### src/rtl/mips_pipe_pkg.sv
// Shared MEM->WB pipeline definitions: default field widths and the payload layout
// carried from the memory stage into write-back.
package mips_pipe_pkg;

   localparam int MEM_WB_DATA_W = 32;
   localparam int MEM_WB_DST_W  = 5;

   // Default-width payload; the register itself rebuilds this layout at its own widths.
   typedef struct packed {
      logic                     wb_en;
      logic                     mem_r_en;
      logic [MEM_WB_DATA_W-1:0] alu_result;
      logic [MEM_WB_DATA_W-1:0] mem_read_value;
      logic [MEM_WB_DST_W-1:0]  dst;
   } mem_wb_payload_t;

endpackage

### src/rtl/mem_wb_pipe_reg_sat_counter.sv
// Saturating up-counter with a synchronous clear that wins over increment.
module sat_counter #(
   parameter int W = 16
) (
   input  logic         clk,
   input  logic         rst,
   input  logic         inc,
   input  logic         clr,
   output logic [W-1:0] count
);

   // Count up on inc, stick at all-ones, clear on clr, async active-low reset.
   always_ff @(posedge clk or negedge rst) begin
      if (!rst) begin
         count <= '0;
      end else if (clr) begin
         count <= '0;
      end else if (inc && (count != {W{1'b1}})) begin
         count <= count + W'(1);
      end
   end

endmodule

### src/rtl/mem_wb_pipe_reg.sv
// MEM->WB pipeline register with valid/ready handshake, optional skid entry,
// synchronous flush and a saturating count of stalled cycles.
module mem_wb_pipe_reg
   import mips_pipe_pkg::*;
#(
   parameter int DATA_W      = MEM_WB_DATA_W,
   parameter int DST_W       = MEM_WB_DST_W,
   parameter int SKID        = 1,
   parameter int STALL_CNT_W = 16
) (
   input  logic                   clk,
   input  logic                   rst,
   input  logic                   flush,
   input  logic                   in_valid,
   output logic                   in_ready,
   input  logic                   in_wb_en,
   input  logic                   in_mem_r_en,
   input  logic [DATA_W-1:0]      in_alu_result,
   input  logic [DATA_W-1:0]      in_mem_read_value,
   input  logic [DST_W-1:0]       in_dst,
   output logic                   out_valid,
   input  logic                   out_ready,
   output logic                   out_wb_en,
   output logic                   out_mem_r_en,
   output logic [DATA_W-1:0]      out_alu_result,
   output logic [DATA_W-1:0]      out_mem_read_value,
   output logic [DST_W-1:0]       out_dst,
   input  logic                   stall_clr,
   output logic [STALL_CNT_W-1:0] stall_count
);

   typedef struct packed {
      logic              wb_en;
      logic              mem_r_en;
      logic [DATA_W-1:0] alu_result;
      logic [DATA_W-1:0] mem_read_value;
      logic [DST_W-1:0]  dst;
   } payload_t;

   payload_t in_pl_p0;
   payload_t m_pl_p1;
   payload_t s_pl_p1;
   logic     m_vld_p1;
   logic     s_vld_p1;
   logic     in_fire;
   logic     out_fire;
   logic     stall_inc;

   assign in_pl_p0 = {in_wb_en, in_mem_r_en, in_alu_result, in_mem_read_value, in_dst};

   // With a skid entry, in_ready depends only on a flop, cutting the ready path
   // back into the memory stage; without it, ready passes straight through.
   if (SKID != 0) begin : g_skid_ready
      assign in_ready = ~s_vld_p1;
   end else begin : g_pass_ready
      assign in_ready = out_ready | ~m_vld_p1;
   end

   assign in_fire  = in_valid & in_ready;
   assign out_fire = m_vld_p1 & out_ready;

   // ---- stage p1: main (M) and skid (S) entries; flush drops both, FIFO order kept ----
   always_ff @(posedge clk or negedge rst) begin
      if (!rst) begin
         m_vld_p1 <= 1'b0;
         s_vld_p1 <= 1'b0;
         m_pl_p1  <= '0;
         s_pl_p1  <= '0;
      end else if (flush) begin
         m_vld_p1 <= 1'b0;
         s_vld_p1 <= 1'b0;
      end else if (SKID != 0) begin
         if (!m_vld_p1 || out_fire) begin
            // M is free this edge: the older skid beat moves up first.
            if (s_vld_p1) begin
               m_pl_p1  <= s_pl_p1;
               m_vld_p1 <= 1'b1;
               if (in_fire) begin
                  s_pl_p1 <= in_pl_p0;
               end
               s_vld_p1 <= in_fire;
            end else begin
               if (in_fire) begin
                  m_pl_p1 <= in_pl_p0;
               end
               m_vld_p1 <= in_fire;
               s_vld_p1 <= 1'b0;
            end
         end else if (in_fire) begin
            // M is stalled: park the new beat in S.
            s_pl_p1  <= in_pl_p0;
            s_vld_p1 <= 1'b1;
         end
      end else begin
         if (in_fire) begin
            m_pl_p1  <= in_pl_p0;
            m_vld_p1 <= 1'b1;
         end else if (out_fire) begin
            m_vld_p1 <= 1'b0;
         end
         s_vld_p1 <= 1'b0;
      end
   end

   // Outputs come straight from M, so they are bit-stable while stalled; the
   // enables are masked so a flushed, stale payload can never write back.
   assign out_valid          = m_vld_p1;
   assign out_wb_en          = m_pl_p1.wb_en & m_vld_p1;
   assign out_mem_r_en       = m_pl_p1.mem_r_en & m_vld_p1;
   assign out_alu_result     = m_pl_p1.alu_result;
   assign out_mem_read_value = m_pl_p1.mem_read_value;
   assign out_dst            = m_pl_p1.dst;

   // A cycle counts as stalled whenever M holds a beat that downstream refuses,
   // including a flush cycle.
   assign stall_inc = m_vld_p1 & ~out_ready;

   sat_counter #(
      .W (STALL_CNT_W)
   ) u_stall_cnt (
      .clk   (clk),
      .rst   (rst),
      .inc   (stall_inc),
      .clr   (stall_clr),
      .count (stall_count)
   );

endmodule
### config.mk
export PLATFORM = ihp-sg13g2
export DESIGN_NAME = mem_wb_pipe_reg
export DESIGN_NICKNAME = d
export VERILOG_FILES = /design/src/rtl/mips_pipe_pkg.sv /design/src/rtl/mem_wb_pipe_reg_sat_counter.sv /design/src/rtl/mem_wb_pipe_reg.sv
export SDC_FILE = /design/constraint.sdc
export NUM_CORES = 1
export LEC_CHECK = 0
export BUFFER_PORTS_ARGS = -buffer_cell sg13g2_buf_2
export CORE_ASPECT_RATIO = 0.7
export CORE_MARGIN = 25
export CORE_UTILIZATION = 45
export CTS_CLUSTER_SIZE = 7
export DETAILED_ROUTE_END_ITERATION = 10
export PLACE_DENSITY = 0.74
export SYNTH_ARGS = -nofsm -noshare
export SYNTH_HDL_FRONTEND = slang
export SYNTH_HIERARCHICAL = 1
export SYNTH_SLANG_ARGS = --single-unit
### constraint.sdc
create_clock -name clk -period 2.2 [get_ports clk]
set_clock_uncertainty 0.15 [all_clocks]
set_input_delay 0.44 -clock clk [delete_from_list [all_inputs] [get_ports clk]]
set_output_delay 0.44 -clock clk [all_outputs]
set_load 0.1 [all_outputs]
# --- Word-level counts from Yosys, hierarchy flattened ---
# Index checks and enable logic that the tools add are counted.
totals:
  register_bits: 160
  elab_cells: 47
op_classes:
  bitwise: 8
  n_mux: 14
  eq_ne: 2
  reduce_logical: 9
  addsub: 1
ops:
  columns: ["cell", "n"]
  rows:
  - ["two-way mux 71 bit", 5]
  - ["two-way mux 16 bit", 2]
  - ["adder 16 x 1 -> 16 bit (second input constant)", 1]
  - ["inequality test 16 bit (second input constant)", 1]
  - ["two-way mux 1 bit", 7]
  - ["nonzero test 2 bit", 3]
  - ["bitwise AND 1 bit", 5]
  - ["inverter 1 bit", 3]
  - ["AND reduction 3 bit", 1]
  - ["nonzero test 3 bit", 1]
  - ["inequality test 2 bit (second input constant)", 1]
  - ["AND reduction 2 bit", 1]
  - ["logical AND 1 bit", 1]
  - ["logical NOT 1 bit", 1]
  - ["logical OR 1 bit", 1]

# --- Longest topological paths before layout ---
logic_depth:
  ltp_word: 5
  depth_mapped: 6

# --- Modules after synthesis ---
# The synthesis kept the hierarchy.
modules_own_cells:
  columns: ["mod", "seq_area_each_um2", "n_inst", "cells_per_inst", "area_each_um2"]
  rows:
  - ["mem_wb_pipe_reg", 7054.4, 1, 461, 12140.2]
  - ["sat_counter", 783.8, 1, 89, 1466.0]

# --- Worst setup path after synthesis ---
# No wires, ideal clock.
synth_path:
  kind: "flip-flop to flip-flop"
  from: "register m_vld_p1, in the netlist out_valid"
  to: "register u_stall_cnt.count[13]"
  path_stages_with_launch: 7
  setup_ns: 0.122
  arrival_ns: 1.529
  required_time_ns: 1.928
  path_buffers: 0
  setup_slack_ns: 0.399
  cell_sequence: "dfrbpq_1 > nand2b_2 > inv_1 > nand3_1 > nor4_2 > and3_1 > mux2_1"
synth_between:
  elab_chain_cells: 3
synth_rtl:
  columns: ["item", "line_no", "text"]
  rows:
  - ["from (decl)", "mem_wb_pipe_reg.sv:43", "logic m_vld_p1;"]
  - ["from (signal assigned)", "mem_wb_pipe_reg.sv:86", "m_vld_p1 <= in_fire;"]
  - ["bitwise AND 1 bit", "mem_wb_pipe_reg.sv:116", "assign stall_inc = m_vld_p1 & ~out_ready;"]
  - ["named net stall_inc", "mem_wb_pipe_reg.sv:47", "logic stall_inc;"]
  - ["logical AND 1 bit", "mem_wb_pipe_reg_sat_counter.sv:18", "end else if (inc && (count != {W{1'b1}})) begin"]
  - ["nonzero test 2 bit (no source line)", null, null]
  - ["to (signal assigned)", "mem_wb_pipe_reg_sat_counter.sv:19", "count <= count + W'(1);"]
  - ["to (decl)", "mem_wb_pipe_reg_sat_counter.sv:9", "output logic [W-1:0] count"]
# The timed path passes the listed nets, and every way through them passes these cells.
# A chain may end at the register's enable or synchronous reset.

# --- Worst setup path after layout ---
# Same ends and word-level chain as after synthesis.

==> run_results.csv <==
group,metric,value,unit
worst_setup_path,crit_arrival,1.82,ns
die,dieHeight,195,um
routing,metal4_length,174,um
clock_network,clock_path_buffers,3,
routing,firstDrtPassIters,4,
sta,hold_viol,0,
die,die_x,258,um
routing,wire_per_inst,34.7,um
die,die-area,0.0504,sq mm
logic_synthesis,syn_inst,550,
sta,slew_violations,0,
sta,fin_hold_ws,0.0835,ns
sta,setup_violations,0,
grt,grt_pass1_vias,5198,
cells_and_area,fin_nets,813,
logic_synthesis,synth_ff_type,"dfrbpq_1",
worst_hold_path,hp-class,"input port to flip-flop",
routing,drc,0,
die,tapCellCount,0,
clock_network,cts_inserted_buffers,49,
sta,fin_ws,0.481,ns
logic_synthesis,synth_xor_area_frac,0,
clock_network,cts_resized,0,
sta,setup-tns-final,0,ns
run,max_cap_viol_count,0,
grt,grt_first_pass_wirelength,38900,um
routing,wl_metal2,13500,um
logic_synthesis,synth_most_common_cell,"mux2_1",
routing,highest-signal-layer,"Metal4",
logic_synthesis,syn_avg_cell_area,24.7,sq um
clock_network,ctsRootBufferMaster,"buf_8",
place,place.gp.congestion,0.563,
cells_and_area,diodes,0,
logic_synthesis,synth_nets,627,
logic_synthesis,synth-seq-area-share,0.576,
worst_setup_path,end_kind,"flip-flop",
place,place_area,0.0145,sq mm
grt,grt_antenna_before_repair,0,
power_and_ir_drop,peakVddDrop,0.00550,V
cells_and_area,drive_above_1_share,0.307,
clock_network,holdBufCountCts,0,
die,core-area,0.0298,sq mm
logic_synthesis,synth_mux_area_frac,0.285,
cells_and_area,final_area,0.0160,sq mm
worst_setup_path,crit_type,"flip-flop to flip-flop",
cells_and_area,area_delta_synth_final,17.4,%
grt,track_usage,0.0676,
worst_setup_path,r2r_start,"out_valid",
logic_synthesis,synthTopCellsByCount,"mux2_1 (214), dfrbpq_1 (160), buf_1 (70)",
logic_synthesis,synth_top_area_frac,0.576,
worst_hold_path,worstHoldStart,"flush",
logic_synthesis,synth-compound-area-share,0.0144,
logic_synthesis,ys_ff_latch,160,
worst_hold_path,hold_path_end,"out_valid",
logic_synthesis,yosysWarnings,4,
logic_synthesis,synth_comb_area_leader,"multiplexers",
clock_network,cts_max_level,5,
clock_network,cts_sinks,160,
sta,max_slew_margin,0.867,
place,dp_slack,0.184,ns
worst_setup_path,cp.required,2.30,ns
sta,finalCriticalPeriod,1.72,ns
die,start_util,0.457,
routing,vias,4574,
die,io_pins,166,
logic_synthesis,synth.area.top_cells,"dfrbpq_1 (58%), mux2_1 (29%), buf_1 (3.7%)",
place,dpl.hpwl,19900,um
outcome,status,"complete, but fails checks",
routing,via_per_inst,6.23,
routing,drtIter0Drc,192,
sta,fin_crit_sh,0.781,
worst_setup_path,critPathMaxFanout,6,
outcome,violations,"fanout limit",
clock_network,cts_setup_buffers,0,
routing,antenna_left,0,
worst_setup_path,regToRegSetupSlack,0.48,ns
worst_setup_path,worstRegToRegCells,6,
sta,drv_fanout,1,
sta,worstMarginPinSlew,0.333,ns
routing,route.metal3.wl,11900,um
worst_hold_path,min_path_cells,2,
logic_synthesis,synth_simple_gate_area_frac,0.0385,
clock_network,tritoncts,"done",
place,port_buffers,165,
worst_setup_path,start_kind,"flip-flop",
logic_synthesis,synth_top_cell_by_area,"dfrbpq_1",
grt,gr-total-overflow,0,
worst_setup_path,r2r-end,"u_stall_cnt/count[13]",
routing,routed_wl,25500,um
sta,rsz0062_at_grt,"no",
grt,grt_start_max_net_pins,17,
logic_synthesis,ys_types,24,
die,placementRows,38,
power_and_ir_drop,powerDensity,596,mW/mm^2
clock_network,clkLatencyLatePin,0.37,ns
logic_synthesis,synth_area,0.0136,sq mm
sta,fmax,0.582,GHz
clock_network,cts.clk_slew.worst_paths,0.02,ns
power_and_ir_drop,leakage,1000,nW
-- state kept, by name, indices dropped and copies added (netlist names) --
name and flops:
m_pl_p1 2, out_valid 1, out_alu_result 32, out_dst 5
u_stall_cnt/count 16, s_pl_p1 71, s_vld_p1 1, out_mem_read_value 32
-- critical path: stages (launching register included) --
cell and delay, ns:
dfrbpq_1 0.23, nand2b_2 0.11, inv_1 0.15, nand3_1 0.24, nor4_2 0.33, and3_1 0.22
mux2_1 0.17
-- through the flow --
step	util	std cells	total power, mW
finish	0.536	734	9.52
global route	0.536	734	9.82
CTS	0.536	734	9.58
detailed placement	0.486	685	6.47
global placement	0.486	685	6.43
floorplan	-	550	6.15
-- power breakdown --
part	internal [mW]	switching, mW
combinational	0.504	1.09
sequential	4.65	0.196
clock	2.15	0.935
-- worst max-delay path by stage --
stage	from	to	slack, ns	cells past startpoint
2_1_floorplan	out_valid	u_stall_cnt/count[13]	0.40	6
3_3_place_gp	out_ready	u_stall_cnt/count[13]	0.25	7
3_5_place_dp	out_ready	u_stall_cnt/count[13]	0.18	7
4_1_cts	out_valid	u_stall_cnt/count[13]	0.46	6
5_1_grt	out_valid	u_stall_cnt/count[13]	0.29	6
6_report	out_valid	u_stall_cnt/count[13]	0.48	6
-- per-layer routing --
layer | GRT usage | vias up
Metal5 | 0 | -
Metal4 | 0 | 0
Metal3 | 0.114 | 49
Metal2 | 0.161 | 2144
Metal1 | - | 2381
-- kinds of logic (layout without fill, tap and decap cells) --
group | Yosys count | count (layout)
buffers and inverters | 103 | 287
and+or+nand+nor | 52 | 52
DFF | 160 | 160
AOI/OAI and AO/OA | 21 | 21
muxes | 214 | 214
-- layout by cell type (no fill, tap or decap) --
cell type / Yosys / routed
mux2_1: 214 / 214
and3_1: 2 / 2
nor2_1: 7 / 7
buf_8: 9 / 33
nor3_2: 1 / 1
buf_1: 70 / 57
buf_4: 1 / 1
nand4_1: 3 / 3
and2_1: 3 / 3
dfrbpq_1: 160 / 160
buf_16: 7 / 16
nand2b_2: 1 / 1
or2_1: 2 / 2
o21ai_1: 4 / 4
nor4_2: 2 / 2
nand2_1: 4 / 4
a221oi_1: 1 / 1
buf_2: 7 / 171
nor3_1: 13 / 13
inv_1: 9 / 9
nand3_1: 5 / 5
and4_1: 4 / 4
nor2b_1: 5 / 5
a21oi_1: 16 / 16
-- cell type report --
type,instances,area [sq um]
Clock buffer,49,1500
Fill cell,1507,13800
Inverter,9,49.0
Multi-Input combinational cell,287,4600
Sequential cell,160,7840
Timing Repair Buffer,229,1980
Power figures use the tool's default switching activity.
